--- src/rtl/arith_serial_m.sv ---
// Lane-serial add/subtract: one LANE_WIDTH slice per clock, carry held in a register between slices.
// Optional zero/neg result flags are built when ARITH_ZN_FLAGS_EN is defined.
module arith_serial_m #(
   parameter  int WORD_SIZE  = 16,
   parameter  int LANE_WIDTH = 4,
   localparam int LANES      = WORD_SIZE / LANE_WIDTH,
   localparam int LANE_SEL_W = $clog2(LANES)
) (
   input  logic                  clk,
   input  logic                  rst,
   input  logic                  start,
   input  logic [LANE_SEL_W-1:0] op_lanes,
   input  logic                  sub_op,
   input  logic                  carry_op,
   input  logic                  carry_in,
   input  logic [WORD_SIZE-1:0]  src_a,
   input  logic [WORD_SIZE-1:0]  src_b,
   output logic                  ready,
   output logic                  done,
   output logic [WORD_SIZE-1:0]  result,
   output logic                  carry,
`ifdef ARITH_ZN_FLAGS_EN
   output logic                  zero,
   output logic                  neg,
`endif
   output logic                  ovf
);

   typedef enum logic [1:0] {IDLE = 2'd0, RUN = 2'd1, DONE = 2'd2} state_t;

   state_t                  state_q, state_d;
   logic [WORD_SIZE-1:0]    a_q, a_d;
   logic [WORD_SIZE-1:0]    b_q, b_d;
   logic [LANE_SEL_W-1:0]   lanes_q, lanes_d;
   logic [LANE_SEL_W-1:0]   idx_q, idx_d;
   logic                    c_q, c_d;
   logic [WORD_SIZE-1:0]    result_q, result_d;
   logic                    carry_q, carry_d;
   logic                    ovf_q, ovf_d;
`ifdef ARITH_ZN_FLAGS_EN
   logic                    zero_q, zero_d;
   logic                    neg_q, neg_d;
`endif

   logic [LANE_WIDTH-1:0]   a_lane, b_lane;
   logic [LANE_WIDTH:0]     sum_w;
   logic                    msb_cin;
   logic                    last_lane;
   logic                    accept;

   always_ff @(posedge clk or posedge rst) begin
      if (rst) begin
         state_q  <= IDLE;
         a_q      <= '0;
         b_q      <= '0;
         lanes_q  <= '0;
         idx_q    <= '0;
         c_q      <= 1'b0;
         result_q <= '0;
         carry_q  <= 1'b0;
         ovf_q    <= 1'b0;
`ifdef ARITH_ZN_FLAGS_EN
         zero_q   <= 1'b0;
         neg_q    <= 1'b0;
`endif
      end else begin
         state_q  <= state_d;
         a_q      <= a_d;
         b_q      <= b_d;
         lanes_q  <= lanes_d;
         idx_q    <= idx_d;
         c_q      <= c_d;
         result_q <= result_d;
         carry_q  <= carry_d;
         ovf_q    <= ovf_d;
`ifdef ARITH_ZN_FLAGS_EN
         zero_q   <= zero_d;
         neg_q    <= neg_d;
`endif
      end
   end

   // Lane select and slice adder; carry into the MSB is recovered from sum ^ a ^ b.
   always_comb begin
      a_lane = '0;
      b_lane = '0;
      for (int l = 0; l < LANES; l++) begin
         if (idx_q == LANE_SEL_W'(l)) begin
            a_lane = a_q[l*LANE_WIDTH +: LANE_WIDTH];
            b_lane = b_q[l*LANE_WIDTH +: LANE_WIDTH];
         end
      end
      sum_w     = {1'b0, a_lane} + {1'b0, b_lane} + {{LANE_WIDTH{1'b0}}, c_q};
      msb_cin   = sum_w[LANE_WIDTH-1] ^ a_lane[LANE_WIDTH-1] ^ b_lane[LANE_WIDTH-1];
      // op_lanes 0 wraps to LANES-1 here, which is exactly the "0 means LANES" encoding.
      last_lane = (idx_q == (lanes_q - LANE_SEL_W'(1)));
      accept    = start && (state_q != RUN);
   end

   always_comb begin
      state_d = state_q;
      unique case (state_q)
         IDLE:    if (start) state_d = RUN;
         RUN:     if (last_lane) state_d = DONE;
         DONE:    state_d = start ? RUN : IDLE;
         default: state_d = IDLE;
      endcase
   end

   always_comb begin
      ready = (state_q != RUN);
      done  = (state_q == DONE);
   end

   always_comb begin
      a_d      = a_q;
      b_d      = b_q;
      lanes_d  = lanes_q;
      idx_d    = idx_q;
      c_d      = c_q;
      result_d = result_q;
      carry_d  = carry_q;
      ovf_d    = ovf_q;
`ifdef ARITH_ZN_FLAGS_EN
      zero_d   = zero_q;
      neg_d    = neg_q;
`endif
      if (accept) begin
         a_d      = src_a;
         b_d      = src_b ^ {WORD_SIZE{sub_op}};
         lanes_d  = op_lanes;
         idx_d    = '0;
         c_d      = (carry_in & carry_op) ^ sub_op;
         result_d = '0;
      end else if (state_q == RUN) begin
         for (int l = 0; l < LANES; l++) begin
            if (idx_q == LANE_SEL_W'(l)) result_d[l*LANE_WIDTH +: LANE_WIDTH] = sum_w[LANE_WIDTH-1:0];
         end
         c_d = sum_w[LANE_WIDTH];
         if (last_lane) begin
            carry_d = sum_w[LANE_WIDTH];
            ovf_d   = msb_cin ^ sum_w[LANE_WIDTH];
`ifdef ARITH_ZN_FLAGS_EN
            // Inactive lanes were cleared on accept, so a whole-word test covers only active lanes.
            zero_d  = (result_d == '0);
            neg_d   = sum_w[LANE_WIDTH-1];
`endif
         end else begin
            idx_d = idx_q + LANE_SEL_W'(1);
         end
      end
   end

   assign result = result_q;
   assign carry  = carry_q;
   assign ovf    = ovf_q;
`ifdef ARITH_ZN_FLAGS_EN
   assign zero   = zero_q;
   assign neg    = neg_q;
`endif

endmodule

--- config.mk ---
export PLATFORM = ihp-sg13g2
export DESIGN_NAME = arith_serial_m
export DESIGN_NICKNAME = d
export VERILOG_FILES = /design/src/rtl/arith_serial_m.sv
export SDC_FILE = /design/constraint.sdc
export NUM_CORES = 1
export LEC_CHECK = 0
export BUFFER_PORTS_ARGS = -buffer_cell sg13g2_buf_2
export CORE_UTILIZATION = 45
export CTS_CLUSTER_DIAMETER = 120
export DETAILED_ROUTE_END_ITERATION = 16
export PLACE_DENSITY = 0.76
export RECOVER_POWER = 50
export SLEW_MARGIN = 15
export SYNTH_ARGS = -nofsm -noshare
export SYNTH_HDL_FRONTEND = slang
export SYNTH_SLANG_ARGS = --single-unit
--- constraint.sdc ---
create_clock -name clk -period 1.77 [get_ports clk]
set_input_delay 0.354 -clock clk [delete_from_list [all_inputs] [get_ports clk]]
set_output_delay 0.354 -clock clk [all_outputs]
set_load 0.005 [all_outputs]
==> flow_metrics.tcl, run 1 <==
set metrics [dict create \
    cts_sinks 57 \
    grt_overflow 0 \
    synth_most_common_cell "dfrbpq_1" \
    syn_nets 312 \
    finalHoldViolCount 0 \
    syn_area_sq_um 5492 \
    path_clk_slew_ns 0.03 \
    hold_buffers 0 \
    crit_path_end_kind "flop" \
    slew_headroom_pct 86.26 \
    drt_iter0_markers 106 \
    hold_path_class "input port to flop" \
    postRouteAntennaNets 0 \
    criticalPathCategory "flop to flop" \
    cts_htree_levels 4 \
    ir_worst_vdd_mv 4.917 \
    p_leak_nw 365.7 \
    setup_viol 0 \
    grt_max_degree 17 \
    rows 28 \
    synth_area_leader_cell "dfrbpq_1" \
    antenna_found_initial 0 \
    antenna_cells 0 \
    clk_latency_ns 0.33 \
    yosys_warnings 1 \
    dieArea_sq_um 21160 \
    vias 2272 \
    finalCritPeriodShare_pct 91.55 \
    rsz0062_at_grt "false" \
    fmax_ghz 0.6171 \
    die_y_microns 145.5 \
    clock_path_buffers 2 \
    place.gp.congestion 0.5202 \
    syn_inst 272 \
    p_per_area_nw_per_um2 955.7 \
    postCtsSetupRepairBufs 0 \
    synth-seq-area-share_pct 50.84 \
    synth_ff_type "dfrbpq_1" \
    grt_pass1_vias 2482 \
    arrival_ns 1.80 \
    grt_pass1_wl_mm 15.44 \
    io_buffers 59 \
    core_sq_um 11630 \
    violations "max-fanout violations" \
    dp_hpwl_mm 7.762 \
    status "finished, violations left" \
    ios 60 \
    n_tap_cell 0 \
    timing.final.crit_period_ns 1.620 \
    drcViolationCount 0 \
    die_w_microns 145.5 \
    drtPass1Iterations 4 \
    seq_area_sq_um 2792 \
    cts_resized 0 \
    multiInputGateArea_sq_um 2397 \
    synth_seq_cells 57 \
    synth.area.top_cells "dfrbpq_1 (51%), mux2_1 (9.3%), o21ai_1 (5.9%), xnor2_1 (5.8%), mux4_1 (5.6%)" \
    grt_usage_pct 6.563 \
    worstSetupStartpointType "flop" \
    syn_area_per_cell_sq_um 20.19 \
    synth_cell_types 34 \
    cp_max_fo 7 \
    routedWlPerCell_microns 26.01 \
    vias_per_cell 6.091 \
    start_util_pct 47.21 \
    fin_area_sq_um 6441 \
    cts_root_buf "buf_4" \
    nets 408 \
    detail_route.wirelength_mm 9.702 \
    cts_tree "built" \
    synth_top_cells_by_count "dfrbpq_1 (57), o21ai_1 (36), nand2_1 (34)" \
    drive_gt1_share_pct 20.38 \
    area_delta_synth_final_pct 17.28 \
    place_area_sq_um 6031 \
    maxCapViolCount 0 \
    required_ns 1.95 \
    clock_skew_ns 0.003940 \
    yosysTopAreaCellShare_pct 50.84 \
    tns_ns 0 \
    tightest_slew_ns 0.3444 \
    drv_slew 0 \
    n_fill_cell 633 \
    cts_buffers 17 \
    drv_fanout 1 \
]
==> metrics by stage <==
stage | utilization (%) | setup slack [ns] | hold WS, ns | power (mW) | instances
floorplan | - | 0.2089 | 0.2620 | 4.642 | 272
global placement | 51.84 | 0.2670 | 0.2737 | 5.019 | 349
detailed placement | 51.84 | 0.2017 | 0.2769 | 5.101 | 349
CTS | 55.54 | 0.1712 | 0.1993 | 6.205 | 373
global route | 55.36 | 0.04427 | 0.1899 | 6.515 | 373
finish | 55.36 | 0.1496 | 0.2137 | 6.156 | 373
==> area by class of cell <==
| cell class | instances | area share, % |
|---|---|---|
| timing repair buffer | 96 | 12.34 |
| multi-input combinational | 191 | 37.21 |
| clock buffer | 17 | 6.085 |
| inverter | 5 | 0.4225 |
| sequential | 57 | 43.35 |
| clock inverter | 7 | 0.5915 |
==> power by group <==
group	total (mW)	internal (mW)	switching [mW]
clock network	1.08	0.692	0.386
registers	2.84	2.60	0.236
logic	2.24	1.08	1.16
total	6.16	4.37	1.78
==> registers in the layout, summed over array words and instances (netlist names) <==
signal   count
a_q         16
b_q         16
c_q          1
carry        1
idx_q        2
lanes_q      2
ovf          1
result      16
state_q      2
==> final timing paths <==
path	endpoint	slack [ns]	from	cells past startpoint
setup reg to reg	result[10]	0.15	idx_q[0]	6
hold / removal	lanes_q[1]	0.21	op_lanes[1]	2
max in group asynchronous	result[14]	0.93	rst	4
hold reg to reg	b_q[3]	0.28	b_q[3]	2
min in group asynchronous	a_q[11]	0.35	rst	2
setup / recovery	result[10]	0.15	idx_q[0]	6
==> routing by layer <==
layer	vias to the layer above	track usage, %	wire, microns
Metal4	2	0	136
Metal2	1038	16.66	5158
Metal5	-	0	3
Metal3	33	10.37	4404
Metal1	1199	-	-
==> cell usage in the layout (no fill, tap or decap) <==
| master | count |
|---|---|
| dfrbpq_1 | 57 |
| buf_2 | 50 |
| buf_1 | 45 |
| o21ai_1 | 36 |
| nand2_1 | 34 |
| mux2_1 | 28 |
| xnor2_1 | 22 |
| buf_8 | 16 |
| inv_1 | 12 |
| nand3_1 | 10 |
| mux4_1 | 8 |
| nor2_1 | 6 |
| nor3_1 | 5 |
| or4_1 | 5 |
| xor2_1 | 4 |
| nand2b_1 | 4 |
| and2_1 | 3 |
| or2_1 | 3 |
| a21oi_1 | 3 |
| nor2b_1 | 3 |
| or3_1 | 2 |
| a21oi_2 | 2 |
| and3_1 | 2 |
| nand3b_1 | 2 |
| buf_4 | 2 |
| nor2b_2 | 1 |
| a22oi_1 | 1 |
| nor3_2 | 1 |
| nor2_2 | 1 |
| and4_2 | 1 |
| mux2_2 | 1 |
| a221oi_1 | 1 |
| or3_2 | 1 |
| and4_1 | 1 |
==> kinds of logic (layout without fill, tap and decap cells) <==
| kind of cell | Yosys count | after routing | share of synthesized area (%) |
|---|---|---|---|
| and+or+nand+nor | 85 | 85 | 14.17 |
| DFF | 57 | 57 | 50.84 |
| AOI/OAI and AO/OA | 43 | 43 | 7.432 |
| muxes | 37 | 37 | 15.16 |
| xor gates and xnor gates | 26 | 26 | 6.872 |
| buffers and inverters | 24 | 125 | 5.517 |
==> worst max-delay path: stages, from the launching register on <==
cell      delay [ns]
dfrbpq_1        0.31
buf_1           0.24
mux4_1          0.33
xor2_1          0.24
nor2_1          0.09
mux2_2          0.14
a221oi_1        0.11
Power figures use the tool's default switching activity.
==> inputs of run 2 (changes only) <==
--- a/config.mk
+++ b/config.mk
@@ -6,10 +6,11 @@
 export NUM_CORES = 1
 export LEC_CHECK = 0
 export BUFFER_PORTS_ARGS = -buffer_cell sg13g2_buf_2
-export CORE_UTILIZATION = 45
+export CORE_UTILIZATION = 55
 export CTS_CLUSTER_DIAMETER = 120
+export CTS_CLUSTER_SIZE = 4
 export DETAILED_ROUTE_END_ITERATION = 16
-export PLACE_DENSITY = 0.76
+export PLACE_DENSITY = 0.88
 export RECOVER_POWER = 50
 export SLEW_MARGIN = 15
 export SYNTH_ARGS = -nofsm -noshare
==> run 2 against run 1 <==
Compared with the run above:
- the run still ends with max-fanout violations unresolved
- critical path type unchanged
- routed wire length up 0.79%
- clock skew down 0.0016 ns
- highest routed layer is now Metal4
- worst hold slack better by 0.0038 ns
- fmax up 1.8%
- cell count down 1.6%
- first-iteration DRC count up 78%
- worst setup slack better by 0.029 ns
- sequential share of layout area up 0.31 points
==> flow_metrics.tcl, run 2 (same netlist as run 1, synthesis figures left out) <==
set metrics [dict create \
    tightest_slew_ns 0.3391 \
    timing.final.crit_period_ns 1.591 \
    die_y_microns 134.9 \
    crit_family "flip-flops" \
    clk_latency_ns 0.33 \
    clockPowerShare_pct 17.4 \
    detail_route.wirelength_mm 9.779 \
    io_buffers 59 \
    clock_skew_ns 0.002326 \
    drv_fanout 1 \
    cp_max_fo 7 \
    grt_pass1_vias 2430 \
    path_clk_slew_ns 0.03 \
    vias 2269 \
    place.gp.congestion 0.5052 \
    cts_root_buf "buf_4" \
    tns_ns 0 \
    critical_path_depth 6 \
    violations "max-fanout violations" \
    drcViolationCount 0 \
    hp-start "src_a[2]" \
    routedWlPerCell_microns 26.65 \
    hold_path_class "input port to flop" \
    p_per_area_nw_per_um2 964.9 \
    drv_slew 0 \
    status "finished, violations left" \
    cts_buffers 17 \
    antenna_found_initial 0 \
    internal-power_mw 4.368 \
    timing.rr.end "result[15]" \
    worstSetupStartpointType "flop" \
    grt_max_degree 17 \
    crit_end "result[15]" \
    required_ns 1.98 \
    crit_path_max_incr_delay_ns 0.32 \
    p_leak_nw 253.1 \
    p_sw_share_pct 29.21 \
    clock_path_buffers 2 \
    antenna_cells 0 \
    cts_htree_levels 4 \
    setup_viol 0 \
    start_util_pct 56.24 \
    placed_cells 343 \
    power_frac_seq_pct 46.3 \
    finalCritPeriodShare_pct 89.89 \
    fin_cells 367 \
    cts_sinks 57 \
    critPathBufInv 1 \
    path_cells "buf_2, mux4_1, xor2_1, nand2_1, o21ai_1, nand3b_1" \
    dp_hpwl_mm 7.610 \
    fmax_ghz 0.6285 \
    core_sq_um 9765 \
    crit_path_start "idx_q[0]" \
    nets 402 \
    layout_commonest_cell "dfrbpq_1" \
    drive_gt1_share_pct 21.25 \
    crit_path_end_kind "flop" \
    cts_tree "built" \
    slowest_stage "dfrbpq_1" \
    rsz0062_at_grt "false" \
    arrival_ns 1.80 \
    dieArea_sq_um 18210 \
    power_switching_mw 1.803 \
    maxCapViolCount 0 \
    worst_r2r_path_depth 6 \
    ios 60 \
    area_delta_synth_final_pct 16.45 \
    grt_overflow 0 \
    ir_worst_vdd_mv 5.658 \
    p_comb_share_pct 36.4 \
    vias_per_cell 6.183 \
    slew_headroom_pct 86.48 \
    criticalPathCategory "flop to flop" \
    grt_usage_pct 7.862 \
    n_fill_cell 485 \
    drt_iter0_markers 189 \
    drtPass1Iterations 4 \
    layout_common_cells "dfrbpq_1 (57), buf_2 (53), buf_1 (37), o21ai_1 (36), nand2_1 (34)" \
    r2r_slack_ns 0.18 \
    rows 26 \
    grt_pass1_wl_mm 15.75 \
    r2r-start "idx_q[0]" \
    postRouteAntennaNets 0 \
    finalHoldViolCount 0 \
    n_tap_cell 0 \
    die_w_microns 134.9 \
]
==> run 2: layout make-up <==
class / instances / area, sq um / share of cell area (%)
multi-input cells: 191 / 2397 / 37.48
inverters: 5 / 27.22 / 0.4255
flip-flops and latches: 57 / 2792 / 43.66
repair buffers: 90 / 749.3 / 11.72
clock buffers: 17 / 391.9 / 6.128
clock inverters: 7 / 38.10 / 0.5957
==> run 2: repair_timing <==
item                                    in CTS  in global routing
setup buffers                                0                  0
endpoints found under the setup margin       0                  1
resized for setup                            0                  1
hold buffers                                 0                  0
==> run 2: per-stage QoR <==
step	util (%)	setup WS, ns	power, mW	hold slack [ns]	area (sq um)
3_5_place_dp	61.28	0.1609	5.093	0.2799	5984
3_3_place_gp	61.28	0.2624	4.992	0.2766	5984
2_1_floorplan	-	0.2089	4.642	0.2620	5492
5_1_grt	65.50	0.06979	6.526	0.1942	6396
4_1_cts	65.68	0.1157	6.199	0.2031	6414
6_report	65.50	0.1789	6.171	0.2174	6396
==> run 2: worst reg2reg max path, delay by kind of cell, from the launching register on <==
family          cells  stage delay, ns
compound gates      1            0.13
simple gates        2            0.28
mux                 1            0.33
xor+xnor            1            0.22
flops               1            0.32
buf+inv             1            0.21
==> run 2: worst min-delay path by stage <==
| stage | end | depth (start not counted) | slack, ns |
|---|---|---|---|
| 6_report | a_q[2] | 2 | 0.22 |
| 5_1_grt | a_q[2] | 2 | 0.19 |
| 4_1_cts | a_q[4] | 2 | 0.20 |
| 3_5_place_dp | b_q[10] | 2 | 0.28 |
| 3_3_place_gp | result[1] | 2 | 0.28 |
| 2_1_floorplan | b_q[4] | 2 | 0.26 |
==> run 2: layer usage <==
metal,track usage (%),wire length [microns]
Metal5,0,0
Metal2,20.04,5287
Metal3,12.29,4287
Metal4,0.02606,204
==> run 2: power by group through the flow <==
stage	clock network, mW	registers [mW]	logic [mW]
5_1_grt	1.15	2.91	2.47
3_3_place_gp	0	2.86	2.13
2_1_floorplan	0	2.77	1.87
6_report	1.07	2.86	2.24
3_5_place_dp	0	2.88	2.21
4_1_cts	1.09	2.87	2.25
==> inputs of run 3 (changes only) <==
--- a/config.mk
+++ b/config.mk
@@ -5,12 +5,13 @@
 export SDC_FILE = /design/constraint.sdc
 export NUM_CORES = 1
 export LEC_CHECK = 0
+export ABC_AREA = 1
 export BUFFER_PORTS_ARGS = -buffer_cell sg13g2_buf_2
 export CORE_UTILIZATION = 55
 export CTS_CLUSTER_DIAMETER = 120
 export CTS_CLUSTER_SIZE = 4
 export DETAILED_ROUTE_END_ITERATION = 16
-export PLACE_DENSITY = 0.88
+export PLACE_DENSITY = 0.89
 export RECOVER_POWER = 50
 export SLEW_MARGIN = 15
 export SYNTH_ARGS = -nofsm -noshare
==> run 3 against run 2 <==
Compared with the run above:
- global-route usage grew 0.10 points
- area after synthesis shrank 7.4%
- critical endpoint is now result[11]
- largest power group unchanged
- sequential cell count is the same
- worst hold slack lost 0.025 ns
- the flow still finishes with violations (max-fanout violations)
- count of clock-buffer cells in the layout is the same
- worst setup slack gained 0.014 ns
- final area shrank 5.4%
- core utilization grew 1.6 points
- highest routed layer is now Metal5
==> flow_metrics.tcl, run 3 <==
set metrics [dict create \
    synth_most_common_cell "dfrbpq_1" \
    path_clk_slew_ns 0.03 \
    drt_iter0_markers 111 \
    grt_util_metal3_pct 12.30 \
    ir_worst_vdd_mv 9.473 \
    worstSetupStartpointType "flop" \
    cts_htree_levels 4 \
    cp_max_fo 6 \
    n_fill_cell 433 \
    synth_top_cells_by_count "dfrbpq_1 (57), nand2_1 (45), nor2_1 (36)" \
    crit_path_start "idx_q[1]" \
    synth-seq-area-share_pct 54.89 \
    vias_per_cell 5.947 \
    finalCritPeriodShare_pct 89.12 \
    violations "max-fanout violations" \
    vias 2343 \
    tns_ns 0 \
    place_area_sq_um 5663 \
    dp_hpwl_mm 7.489 \
    internal-power_mw 4.039 \
    syn_inst 301 \
    grt_pass1_vias 2385 \
    synth-simple-area-share_pct 16.87 \
    die_y_microns 131.2 \
    fmax_ghz 0.6340 \
    drcViolationCount 0 \
    cts_sinks 57 \
    dieArea_sq_um 17210 \
    core_sq_um 9027 \
    yosys_warnings 1 \
    crit_path_max_incr_delay_ns 0.23 \
    cts_resized 0 \
    die_w_microns 131.2 \
    ios 60 \
    cp_common_cell "nand2_2" \
    finalHoldViolCount 0 \
    path_cells "buf_1, nor2_2, nand2_1, nand2_1, nor2_1, nor2_1, a21oi_2, o21ai_1, nand2_2, nand2_2, nand2_2, nand2_2, nand3_1, nand2_1" \
    synth_comb_area_leader "simple AND/OR/NAND/NOR gates" \
    synthMuxAreaShare_pct 4.993 \
    timing.final.crit_period_ns 1.577 \
    drtPass1Iterations 4 \
    power_switching_mw 1.745 \
    setup_viol 0 \
    syn_area_sq_um 5088 \
    grt_pass1_wl_mm 15.03 \
    postCtsSetupRepairBufs 0 \
    synth_ff_type "dfrbpq_1" \
    grt_overflow 0 \
    yosys.area_share.xor_xnor_pct 5.421 \
    synth_compound_area_share_pct 12.34 \
    layout_common_cells "dfrbpq_1 (57), buf_2 (50), nand2_1 (45), nor2_1 (36), buf_1 (33)" \
    drive_gt1_share_pct 20.05 \
    p_per_area_nw_per_um2 955.8 \
    fin_area_sq_um 6053 \
    cts_root_buf "buf_4" \
    tightest_slew_ns 0.3941 \
    syn_nets 341 \
    crit_path_end_kind "flop" \
    detail_route.wirelength_mm 9.581 \
    hp-start "src_a[11]" \
    criticalPathCategory "flop to flop" \
    antenna_found_initial 0 \
    p_comb_share_pct 32.1 \
    r2r_slack_ns 0.19 \
    required_ns 1.98 \
    area_delta_synth_final_pct 18.97 \
    clock_skew_ns 0.004509 \
    arrival_ns 1.79 \
    slew_headroom_pct 84.28 \
    status "finished, violations left" \
    rsz0062_at_grt "false" \
    routedWlPerCell_microns 24.32 \
    grt_usage_pct 7.963 \
    n_tap_cell 0 \
    postRouteAntennaNets 0 \
    slowest_stage "dfrbpq_1" \
    p_leak_nw 228.8 \
    power_frac_seq_pct 49.5 \
    nets 429 \
    clock_path_buffers 2 \
    drv_fanout 1 \
    antenna_cells 0 \
    synth_cell_types 23 \
    rows 25 \
    use_metal2_pct 20.63 \
    clockPowerShare_pct 18.4 \
    holdWs_ns 0.1924 \
    grt_max_degree 17 \
    synth_area_leader_cell "dfrbpq_1" \
    place.gp.congestion 0.4952 \
    grtUsagemetal4_pct 0 \
    p_sw_share_pct 30.17 \
    start_util_pct 56.36 \
    cts_buffers 17 \
    maxCapViolCount 0 \
    drv_slew 0 \
    clk_latency_ns 0.33 \
    io_buffers 59 \
    synth.area.top_cells "dfrbpq_1 (55%), nand2_1 (6.4%), a21oi_1 (5.5%), nor2_1 (5.1%), mux2_1 (5.0%)" \
    hold_path_class "input port to flop" \
    r2r-start "idx_q[1]" \
    cts_tree "built" \
    yosysTopAreaCellShare_pct 54.89 \
    hold_buffers 0 \
    syn_area_per_cell_sq_um 16.90 \
    gr-max-usage-layer "Metal2" \
    layout_commonest_cell "dfrbpq_1" \
    synth_seq_cells 57 \
]
[run 3: cell families (layout without fill, tap and decap cells)]
group           after synthesis  count (layout)
compound gates               67              67
xor+xnor                     19              19
buf+inv                      35             128
flops                        57              57
mux                          14              14
simple gates                109             109
[run 3: worst max-delay path, delay by kind of cell (launching register included)]
kind,cells,cell delay [ns]
flops,1,0.23
simple gates,11,0.84
compound gates,2,0.24
buf+inv,1,0.17
[run 3: final timing paths]
path / endpoint / cells after the start
setup / recovery: result[11] / 14
hold / removal: a_q[11] / 3
setup reg to reg: result[11] / 14
hold reg to reg: result[7] / 2
max in group asynchronous: result[8] / 4
min in group asynchronous: b_q[2] / 2
[run 3: cell type report]
type,instances,area (sq um),area share [%]
Clock buffer,17,391.9,6.475
Clock inverter,7,38.10,0.6295
Inverter,21,121.6,2.008
Multi-Input combinational cell,209,2016,33.30
Sequential cell,57,2792,46.13
Timing Repair Buffer,83,693.1,11.45
[run 3: per-stage QoR]
step	std cells	worst slack, ns	total power [mW]	utilization (%)
after floorplan	301	0.2089	4.178	-
after global placement	370	0.3117	4.630	62.73
after detailed placement	370	0.2550	4.725	62.73
after CTS	394	0.2261	5.808	67.50
after global routing	394	0.06223	6.124	67.06
final	394	0.1926	5.785	67.06
[run 3: routing by layer]
metal	wire (microns)	share of wire, %	up-vias
Metal5	9	0.094	-
Metal4	254	2.7	2
Metal3	4074	43	50
Metal2	5243	55	1074
Metal1	-	-	1217
[run 3: power groups by stage]
stage	clock network (mW)	logic, mW	registers, mW
2_1_floorplan	0	1.38	2.80
3_3_place_gp	0	1.77	2.86
3_5_place_dp	0	1.85	2.88
4_1_cts	1.08	1.86	2.87
5_1_grt	1.15	2.07	2.91
6_report	1.06	1.86	2.86
